<file path="config.mk">
export PLATFORM = ihp-sg13g2
export DESIGN_NAME = gray_input_conditioner_flat
export DESIGN_NICKNAME = d
export VERILOG_FILES = /design/src/rtl/gray_input_conditioner_pkg.sv /design/src/rtl/gray_input_conditioner_if.sv /design/src/rtl/gray_input_conditioner_sync_ff.sv /design/src/rtl/gray_input_conditioner.sv /design/src/flat_wrapper.sv
export SDC_FILE = /design/constraint.sdc
export NUM_CORES = 1
export LEC_CHECK = 0
export BUFFER_PORTS_ARGS = -buffer_cell sg13g2_buf_2
export CAP_MARGIN = 20
export CORE_MARGIN = 22
export CORE_UTILIZATION = 30
export CTS_CLUSTER_DIAMETER = 40
export DETAILED_ROUTE_END_ITERATION = 6
export RECOVER_POWER = 100
export SLEW_MARGIN = 20
export SYNTH_ARGS = -nofsm -noshare
export SYNTH_HDL_FRONTEND = slang
export SYNTH_SLANG_ARGS = --single-unit
</file>
<file path="constraint.sdc">
create_clock -name clk_pi -period 1.4 [get_ports clk_pi]
set_input_delay 0.14 -clock clk_pi [delete_from_list [all_inputs] [get_ports clk_pi]]
set_output_delay 0.14 -clock clk_pi [all_outputs]
set_load 0.1 [all_outputs]
</file>
<file path="src/rtl/gray_input_conditioner_pkg.sv">
// Shared types and defaults for the Gray/button input conditioner.
package gray_input_pkg;

    typedef logic [3:0] gray_t;

    typedef enum logic [1:0] {
        LOW       = 2'd0,
        WAIT_HIGH = 2'd1,
        HIGH      = 2'd2,
        WAIT_LOW  = 2'd3
    } btn_state_t;

    localparam int DEBOUNCE_CYCLES_DEF = 270000;
    localparam int SYNC_STAGES_DEF     = 2;

    // Number of bits that differ between two Gray codes.
    function automatic logic [2:0] gray_dist(input gray_t a, input gray_t b);
        gray_t d;
        logic [2:0] n;
        d = a ^ b;
        n = 3'd0;
        for (int i = 0; i < 4; i++) n = n + {2'b00, d[i]};
        return n;
    endfunction

endpackage

</file>
<file path="src/rtl/gray_input_conditioner_if.sv">
// Board-side bundle: raw switches/button in, conditioned code/strobes out.
interface gray_input_if;
    import gray_input_pkg::*;

    gray_t codigo_gray_raw_pi;
    logic  boton_raw_pi;
    gray_t codigo_gray_po;
    logic  gray_valido_po;
    logic  boton_nivel_po;
    logic  boton_pulso_po;
    logic  gray_error_po;

    modport slave (
        input  codigo_gray_raw_pi, boton_raw_pi,
        output codigo_gray_po, gray_valido_po, boton_nivel_po,
               boton_pulso_po, gray_error_po
    );

    modport master (
        output codigo_gray_raw_pi, boton_raw_pi,
        input  codigo_gray_po, gray_valido_po, boton_nivel_po,
               boton_pulso_po, gray_error_po
    );
endinterface

</file>
<file path="src/rtl/gray_input_conditioner_sync_ff.sv">
// Multi-stage flop synchroniser, WIDTH bits wide, STAGES deep.
module sync_ff #(
    parameter int WIDTH  = 1,
    parameter int STAGES = 2
) (
    input  logic             clk,
    input  logic             rst_n,
    input  logic [WIDTH-1:0] d,
    output logic [WIDTH-1:0] q
);

    logic [STAGES-1:0][WIDTH-1:0] ff;

    always_ff @(posedge clk or negedge rst_n) begin
        if (!rst_n) begin
            ff <= '0;
        end else begin
            ff[0] <= d;
            for (int i = 1; i < STAGES; i++) ff[i] <= ff[i-1];
        end
    end

    assign q = ff[STAGES-1];

endmodule

</file>
<file path="src/rtl/gray_input_conditioner.sv">
// Synchronises and debounces the Gray switches and reset button.
// Optional GRAY_ILLEGAL_CHECK_EN flags multi-bit jumps at commit time.
module gray_input_conditioner
    import gray_input_pkg::*;
#(
    parameter int DEBOUNCE_CYCLES = DEBOUNCE_CYCLES_DEF,
    parameter int SYNC_STAGES     = SYNC_STAGES_DEF
) (
    input  logic          clk_pi,
    input  logic          rst_pi,
    gray_input_if.slave   bus
);

    localparam int CW = (DEBOUNCE_CYCLES > 2) ? $clog2(DEBOUNCE_CYCLES) : 1;
    localparam logic [CW-1:0] CNT_LAST = CW'(DEBOUNCE_CYCLES - 1);
    localparam logic [CW-1:0] CNT_PRE  = CW'(DEBOUNCE_CYCLES - 2);

    gray_t   gray_sync;
    logic    btn_sync;
    gray_t   cand;
    logic [CW-1:0] cnt;
    gray_t   gray_q;
    logic    valido_q;
    logic    gray_commit;

    btn_state_t    bstate;
    logic [CW-1:0] bcnt;
    logic          pulso_q;

    sync_ff #(.WIDTH(4), .STAGES(SYNC_STAGES)) u_sync_gray (
        .clk   (clk_pi),
        .rst_n (rst_pi),
        .d     (bus.codigo_gray_raw_pi),
        .q     (gray_sync)
    );

    sync_ff #(.WIDTH(1), .STAGES(SYNC_STAGES)) u_sync_btn (
        .clk   (clk_pi),
        .rst_n (rst_pi),
        .d     (bus.boton_raw_pi),
        .q     (btn_sync)
    );

    // The edge that loads cand is the first stable sample, so the commit
    // happens on the DEBOUNCE_CYCLES-th consecutive sample (cnt moving to LAST).
    assign gray_commit = (gray_sync == cand) && (cnt == CNT_PRE) && (cand != gray_q);

    always_ff @(posedge clk_pi or negedge rst_pi) begin
        if (!rst_pi) begin
            cand     <= '0;
            cnt      <= '0;
            gray_q   <= '0;
            valido_q <= 1'b0;
        end else begin
            valido_q <= 1'b0;
            if (gray_sync != cand) begin
                cand <= gray_sync;
                cnt  <= '0;
            end else begin
                if (cnt < CNT_LAST) cnt <= cnt + 1'b1;
                if (gray_commit) begin
                    gray_q   <= cand;
                    valido_q <= 1'b1;
                end
            end
        end
    end

`ifdef GRAY_ILLEGAL_CHECK_EN
    logic err_q;

    always_ff @(posedge clk_pi or negedge rst_pi) begin
        if (!rst_pi) begin
            err_q <= 1'b0;
        end else if (gray_commit && (gray_dist(cand, gray_q) > 3'd1)) begin
            err_q <= 1'b1;
        end
    end

    assign bus.gray_error_po = err_q;
`else
    assign bus.gray_error_po = 1'b0;
`endif

    // Button: same stable-sample count as the Gray path, pulse only on press.
    always_ff @(posedge clk_pi or negedge rst_pi) begin
        if (!rst_pi) begin
            bstate  <= LOW;
            bcnt    <= '0;
            pulso_q <= 1'b0;
        end else begin
            pulso_q <= 1'b0;
            case (bstate)
                LOW: begin
                    if (btn_sync) begin
                        bstate <= WAIT_HIGH;
                        bcnt   <= '0;
                    end
                end
                WAIT_HIGH: begin
                    if (!btn_sync) begin
                        bstate <= LOW;
                    end else if (bcnt == CNT_PRE) begin
                        bstate  <= HIGH;
                        pulso_q <= 1'b1;
                    end else begin
                        bcnt <= bcnt + 1'b1;
                    end
                end
                HIGH: begin
                    if (!btn_sync) begin
                        bstate <= WAIT_LOW;
                        bcnt   <= '0;
                    end
                end
                WAIT_LOW: begin
                    if (btn_sync) begin
                        bstate <= HIGH;
                    end else if (bcnt == CNT_PRE) begin
                        bstate <= LOW;
                    end else begin
                        bcnt <= bcnt + 1'b1;
                    end
                end
                default: bstate <= LOW;
            endcase
        end
    end

    assign bus.codigo_gray_po = gray_q;
    assign bus.gray_valido_po = valido_q;
    assign bus.boton_nivel_po = (bstate == HIGH) || (bstate == WAIT_LOW);
    assign bus.boton_pulso_po = pulso_q;

endmodule
</file>
<file path="src/flat_wrapper.sv">
// flat-port wrapper written by rule: the top's interface ports become plain ports
module gray_input_conditioner_flat import gray_input_pkg::*;
#(
    parameter int DEBOUNCE_CYCLES = DEBOUNCE_CYCLES_DEF,
    parameter int SYNC_STAGES     = SYNC_STAGES_DEF
)
  (clk_pi, rst_pi, bus_codigo_gray_raw_pi, bus_boton_raw_pi, bus_codigo_gray_po, bus_gray_valido_po, bus_boton_nivel_po, bus_boton_pulso_po, bus_gray_error_po);
  gray_input_if bus_i ();
  input  logic clk_pi;
  input  logic rst_pi;
  input wire logic [$bits(bus_i.codigo_gray_raw_pi)-1:0] bus_codigo_gray_raw_pi;
  input wire logic [$bits(bus_i.boton_raw_pi)-1:0] bus_boton_raw_pi;
  output wire logic [$bits(bus_i.codigo_gray_po)-1:0] bus_codigo_gray_po;
  output wire logic [$bits(bus_i.gray_valido_po)-1:0] bus_gray_valido_po;
  output wire logic [$bits(bus_i.boton_nivel_po)-1:0] bus_boton_nivel_po;
  output wire logic [$bits(bus_i.boton_pulso_po)-1:0] bus_boton_pulso_po;
  output wire logic [$bits(bus_i.gray_error_po)-1:0] bus_gray_error_po;
  assign bus_i.codigo_gray_raw_pi = bus_codigo_gray_raw_pi;
  assign bus_i.boton_raw_pi = bus_boton_raw_pi;
  assign bus_codigo_gray_po = bus_i.codigo_gray_po;
  assign bus_gray_valido_po = bus_i.gray_valido_po;
  assign bus_boton_nivel_po = bus_i.boton_nivel_po;
  assign bus_boton_pulso_po = bus_i.boton_pulso_po;
  assign bus_gray_error_po = bus_i.gray_error_po;
  gray_input_conditioner #(.DEBOUNCE_CYCLES(DEBOUNCE_CYCLES), .SYNC_STAGES(SYNC_STAGES)) u_core (.clk_pi(clk_pi), .rst_pi(rst_pi), .bus(bus_i));
endmodule
</file>
==> results of run 1 <==
## cells in the final DEF (no fill, tap or decap)
cell	synthesis	routed
inv_1	15	19
nor4_1	8	8
a221oi_1	1	1
or2_1	2	2
and2_1	13	13
and3_1	4	4
a22oi_1	2	2
buf_8	3	16
nand3b_1	4	4
nand2_1	16	17
o21ai_1	17	17
nor2b_1	1	1
nand2b_1	3	3
nor2_1	20	20
xor2_1	2	2
buf_2	5	5
and3_2	1	1
nand3_1	21	21
buf_4	2	1
nor4_2	1	1
a21oi_2	3	2
nand4_1	17	17
a21oi_1	15	16
and4_1	8	8
buf_1	9	43
dfrbpq_1	60	60
mux2_1	14	14
tielo	1	1
xnor2_1	11	11
dlygate4sd3_1	0	5
a21o_1	20	20
nor3_1	12	12
## cell type report
cell class,count,area share (%)
Clock buffer,17,6.314
Clock inverter,4,0.3508
Inverter,15,1.315
Multi-Input combinational cell,217,37.47
Sequential cell,60,47.35
Tie cell,1,0.1169
Timing Repair Buffer,53,7.074
## timing repair
item,CTS,global route
endpoints found under the setup margin,0,0
hold buffers,5,0
endpoints found under the hold margin,5,0
## power groups by stage
stage	clock network, mW	logic (mW)	registers [mW]
2_1_floorplan	0	0.0782	2.42
3_3_place_gp	0	0.140	2.42
3_5_place_dp	0	0.145	2.42
4_1_cts	1.38	0.152	2.40
5_1_grt	1.45	0.171	2.40
6_report	1.35	0.151	2.40
## sequential cells by signal, summed over array words and instances (netlist names)
name                       cells
u_core.bus.gray_valido_po      1
u_core.u_sync_gray.q           4
u_core.u_sync_gray.ff          4
u_core.bus.codigo_gray_po      4
u_core.u_sync_btn.ff           1
u_core.u_sync_btn.q            1
u_core.bus.boton_pulso_po      1
u_core.cand                    4
u_core.bstate                  2
u_core.bcnt                   19
u_core.cnt                    19
## routing by layer
metal	vias to the layer above	track usage, %	wire length (µm)
Metal5	-	0	0
Metal4	0	0	254
Metal3	61	6.200	3754
Metal2	1102	9.696	4683
Metal1	1268	-	-
## cell families (layout without fill, tap and decap cells)
kind of cell           Yosys count  in the layout  synth area share [%]
AO/OA/AOI/OAI                   58             58                 11.20
XOR/XNOR                        13             13                 3.385
buffers and inverters           34             89                 5.241
flip-flops                      60             60                 52.74
multiplexers                    14             14                 4.557
other                            1              1                0.1302
AND/OR/NAND/NOR                132            132                 22.75
## worst register-to-register path, delay by kind of cell, from the launching register on
kind	cells	stage delay (ns)
flops	1	0.18
compound gates	2	0.33
simple gates	2	0.32
buf+inv	1	0.16
mux	1	0.17
## worst paths after layout
| path | to | startpoint | slack (ns) | cells past startpoint |
|---|---|---|---|---|
| max in group asynchronous | u_core.cnt[11]$_DFFE_PN0P_ | rst_pi | 0.80 | 3 |
| hold / removal | u_core.bcnt[14]$_DFFE_PN0P_ | rst_pi | 0.09 | 1 |
| setup / recovery | u_core.cnt[3]$_DFFE_PN0P_ | u_core.cnt[0]$_DFFE_PN0P_ | 0.12 | 6 |
| min in group clk_pi | u_core.u_sync_gray.q[2]$_DFF_PN0_ | u_core.u_sync_gray.ff[2]$_DFF_PN0_ | 0.19 | 0 |
| hold reg to reg | u_core.u_sync_gray.q[2]$_DFF_PN0_ | u_core.u_sync_gray.ff[2]$_DFF_PN0_ | 0.19 | 0 |
| setup reg to reg | u_core.cnt[3]$_DFFE_PN0P_ | u_core.cnt[0]$_DFFE_PN0P_ | 0.12 | 6 |
## metrics by stage
| stage | std cells | instance area (µm²) | setup slack, ns |
|---|---|---|---|
| final | 367 | 6207 | 0.1185 |
| after global routing | 367 | 6207 | 0.04708 |
| after CTS | 367 | 6234 | 0.1267 |
| after detailed placement | 341 | 5739 | 0.1545 |
| after global placement | 341 | 5739 | 0.1712 |
| after floorplan | 312 | 5574 | 0.05017 |
==> metrics.yaml, run 1 <==
synth_common_cells: "60 x dfrbpq_1, 21 x nand3_1, 20 x a21o_1, 20 x nor2_1"
crit_family: "compound AO/OA/AOI/OAI gates"
p_seq_share_pct: 61.5
pwr-share-clk_pct: 34.6
cp_slowest_stage_delay_ns: 0.21
hold_class: "input pin to async pin"
timing.hold.ws_ns: 0.09114
first_pass_iters: 4
start_util_pct: 31.01
ant_nets: 0
dp_hpwl_um: 6364
final.fill_count: 1155
fin_total_pwr_mw: 3.897
cts_setup_buffers: 0
slew_headroom_pct: 83.07
routed-via-count: 2431
yosysTopAreaCellShare_pct: 52.74
yosysSeqAreaShare_pct: 52.74
grt_pass1_vias: 2454
die_h_um: 180.3
cts_root_buf: "buf_4"
violations: "max-fanout violations"
syn_avg_cell_area_um2: 17.86
nets: 372
cp_num_buf_inv: 1
multi_input_area_um2: 2326
worstMarginPinSlew_ns: 0.4245
finalSetupViolations: 0
cp-start-kind: "flop"
clock-sinks: 60
slowest_stage: "nand4_1"
drt_iter0_drc: 127
rsz0062_at_grt: "no"
setup_tns_ns: 0
synth-main-ff-cell: "dfrbpq_1"
path_clk_slew_ns: 0.03
syn_nets: 319
powerDensity_nw_per_um2: 627.8
boundaryPins: 15
p_sw_share_pct: 15.51
syn-instance-count: 312
critPathMaxFanout: 8
port_buffers: 13
drv_fanout: 1
p_int_mw: 3.292
remaining_drc_errors: 0
h-tree-depth: 4
max_cap_violations: 0
post-route-period-util_pct: 91.54
design.die.area_um2: 32510
viasPerCell: 6.624
clk_latency_ns: 0.34
ir_worst_vdd_uv: 14810
cts_tree: "done"
synth_area_leaders: "dfrbpq_1 53%, a21o_1 4.6%, mux2_1 4.6%"
clock_path_buffers: 2
leakagePower_nw: 762.9
worstPathRequired_ns: 1.62
crit_arrival_ns: 1.50
area_delta_synth_final_pct: 11.36
core_area_um2: 17970
yosysWarnings: 1
cts_resized: 0
synth.distinct_cells: 32
worstSetupPathType: "flop to flop"
gp_congestion: 0.4841
drive_gt1_share_pct: 7.084
outcome: "complete, but fails checks"
antenna_found_initial: 0
overflow: 0
finalCriticalPeriod_ns: 1.282
grt_max_degree: 17
grt_pass1_wl_um: 14670
gr-usage-all-layers_pct: 3.874
synth-seq-cells: 60
wire_per_inst_um: 23.68
power.switching_mw: 0.6044
cts_buffers: 17
end_kind: "flop"
drt-total-wl_um: 8692
cp_common_cell: "nand4_1"
max_freq_ghz: 0.7803
regArea_um2: 2939
slew_viol_final: 0
die_w_um: 180.3
yosysMostFrequentCell: "dfrbpq_1"
n_antenna_cell: 0
taps: 0
yosys.area.top_type: "dfrbpq_1"
finClkSkew_ns: 0.005947
rows: 35
crit_chain: "buf_1 -> nand4_1 -> a22oi_1 -> a21oi_1 -> nand4_1 -> mux2_1"
hold_viol_final: 0
pwr-share-comb_pct: 3.9
synth_area_um2: 5574
final_core_util_pct: 34.54
Note: power is estimated with default switching activity, not from simulation.
==> inputs of run 2 (changes only) <==
Settings changed: CTS_BUF_LIST set to sg13g2_buf_8.
==> metrics.yaml, run 2 (same netlist as run 1, synthesis figures left out) <==
start_util_pct: 31.01
finalSetupViolations: 0
crit_chain: "buf_1 -> nand4_1 -> a22oi_1 -> a21oi_1 -> nand4_1 -> mux2_1"
cp_common_cell: "nand4_1"
grt_pass1_wl_um: 14670
die_w_um: 180.3
slowest_stage: "nand4_1"
port_buffers: 13
cts_resized: 0
taps: 0
mostFrequentLayoutCell: "dfrbpq_1"
drv_fanout: 1
grt_max_degree: 17
hold_class: "flop to flop"
overflow: 0
worstMarginPinSlew_ns: 0.4245
leakagePower_nw: 762.9
clock_path_buffers: 2
area_delta_synth_final_pct: 11.52
boundaryPins: 15
grt_pass1_vias: 2454
timing.final.ws_setup_ns: 0.1188
drt_iter0_drc: 127
crit_family: "compound AO/OA/AOI/OAI gates"
routed-via-count: 2422
die_h_um: 180.3
max_freq_ghz: 0.7805
gr-usage-all-layers_pct: 3.874
wire_per_inst_um: 23.66
clock-sinks: 60
gp_congestion: 0.4841
core_area_um2: 17970
end_kind: "flop"
outcome: "complete, but fails checks"
violations: "max-fanout violations"
ir_worst_vdd_uv: 15790
path_clk_slew_ns: 0.03
cp_num_buf_inv: 1
drive_gt1_share_pct: 7.084
h-tree-depth: 4
dpl_worst_slack_ns: 0.1545
nets: 372
drt-total-wl_um: 8683
n_antenna_cell: 0
reg_top3: "u_core.bcnt x19, u_core.cnt x19"
clk_latency_ns: 0.23
rsz0062_at_grt: "no"
finClkSkew_ns: 0.005808
layout_common_cells: "60 x dfrbpq_1, 43 x buf_1, 21 x nand3_1"
hold_viol_final: 0
setup_tns_ns: 0
rows: 35
design.die.area_um2: 32510
slew_viol_final: 0
cp_slowest_stage_delay_ns: 0.21
worstSetupPathType: "flop to flop"
ant_nets: 0
final.fill_count: 1154
critPathMaxFanout: 8
max_cap_violations: 0
viasPerCell: 6.599
finalCriticalPeriod_ns: 1.281
cp-start-kind: "flop"
cts_buffers: 17
worstPathRequired_ns: 1.51
post-route-period-util_pct: 91.51
cts_tree: "done"
dp_hpwl_um: 6364
cts_root_buf: "buf_8"
crit_arrival_ns: 1.39
powerDensity_nw_per_um2: 630.6
remaining_drc_errors: 0
antenna_found_initial: 0
slew_headroom_pct: 83.07
first_pass_iters: 4
## run 2: cell types whose count changed in the layout (fill, tap and decap cells not counted)
cell,delta
buf_8,+1
buf_4,-1
## run 2: path summary, 6_finish.rpt
check | startpoint | to | slack (ns) | cells past startpoint
setup reg to reg | u_core.cnt[0]$_DFFE_PN0P_ | u_core.cnt[3]$_DFFE_PN0P_ | 0.12 | 6
max in group asynchronous | rst_pi | u_core.cnt[11]$_DFFE_PN0P_ | 0.69 | 3
hold / removal | u_core.u_sync_gray.ff[2]$_DFF_PN0_ | u_core.u_sync_gray.q[2]$_DFF_PN0_ | 0.19 | 0
min in group asynchronous | rst_pi | u_core.bcnt[14]$_DFFE_PN0P_ | 0.20 | 1
setup / recovery | u_core.cnt[0]$_DFFE_PN0P_ | u_core.cnt[3]$_DFFE_PN0P_ | 0.12 | 6
hold reg to reg | u_core.u_sync_gray.ff[2]$_DFF_PN0_ | u_core.u_sync_gray.q[2]$_DFF_PN0_ | 0.19 | 0
## run 2: stage by stage
| stage | power, mW | hold slack (ns) | area, µm² | std cells | util (%) |
|---|---|---|---|---|---|
| finish | 3.920 | 0.1922 | 6216 | 367 | 34.59 |
| global route | 4.045 | 0.1954 | 6216 | 367 | 34.59 |
| CTS | 3.954 | 0.1337 | 6243 | 367 | 34.74 |
| detailed placement | 2.564 | 0.1853 | 5739 | 341 | 31.93 |
| global placement | 2.560 | 0.1860 | 5739 | 341 | 31.93 |
| floorplan | 2.499 | 0.1722 | 5574 | 312 | - |
## run 2: worst register-to-register path, delay by kind of cell, from the launching register on
| family | cells | stage delay, ns |
|---|---|---|
| multiplexers | 1 | 0.17 |
| flip-flops | 1 | 0.17 |
| AND/OR/NAND/NOR | 2 | 0.32 |
| buffers and inverters | 1 | 0.17 |
| AO/OA/AOI/OAI | 2 | 0.33 |
## run 2: area by class of cell
type | instances | area [µm²] | share of cell area (%)
sequential | 60 | 2939 | 47.29
multi-input combinational | 217 | 2326 | 37.42
inverter | 15 | 81.65 | 1.313
clock inverter | 4 | 21.77 | 0.3503
clock buffer | 17 | 401.0 | 6.451
tie | 1 | 7.258 | 0.1168
timing repair buffer | 53 | 439.1 | 7.064
## run 2: routing by layer
layer / track usage [%] / wire length, µm / up-vias
Metal1: - / - / 1268
Metal3: 6.200 / 3738 / 63
Metal4: 0 / 277 / 0
Metal5: 0 / 0 / -
Metal2: 9.696 / 4667 / 1091
## run 2: repair_timing
item | in CTS | in global routing
hold buffers | 5 | 0
endpoints found under the hold margin | 5 | 0
setup buffers | 0 | 0
## run 2: where the power goes
group / total [mW] / switching, mW / internal (mW)
logic: 0.151 / 0.0950 / 0.0558
registers: 2.40 / 0.0301 / 2.37
clock network: 1.37 / 0.479 / 0.888
total: 3.92 / 0.605 / 3.31
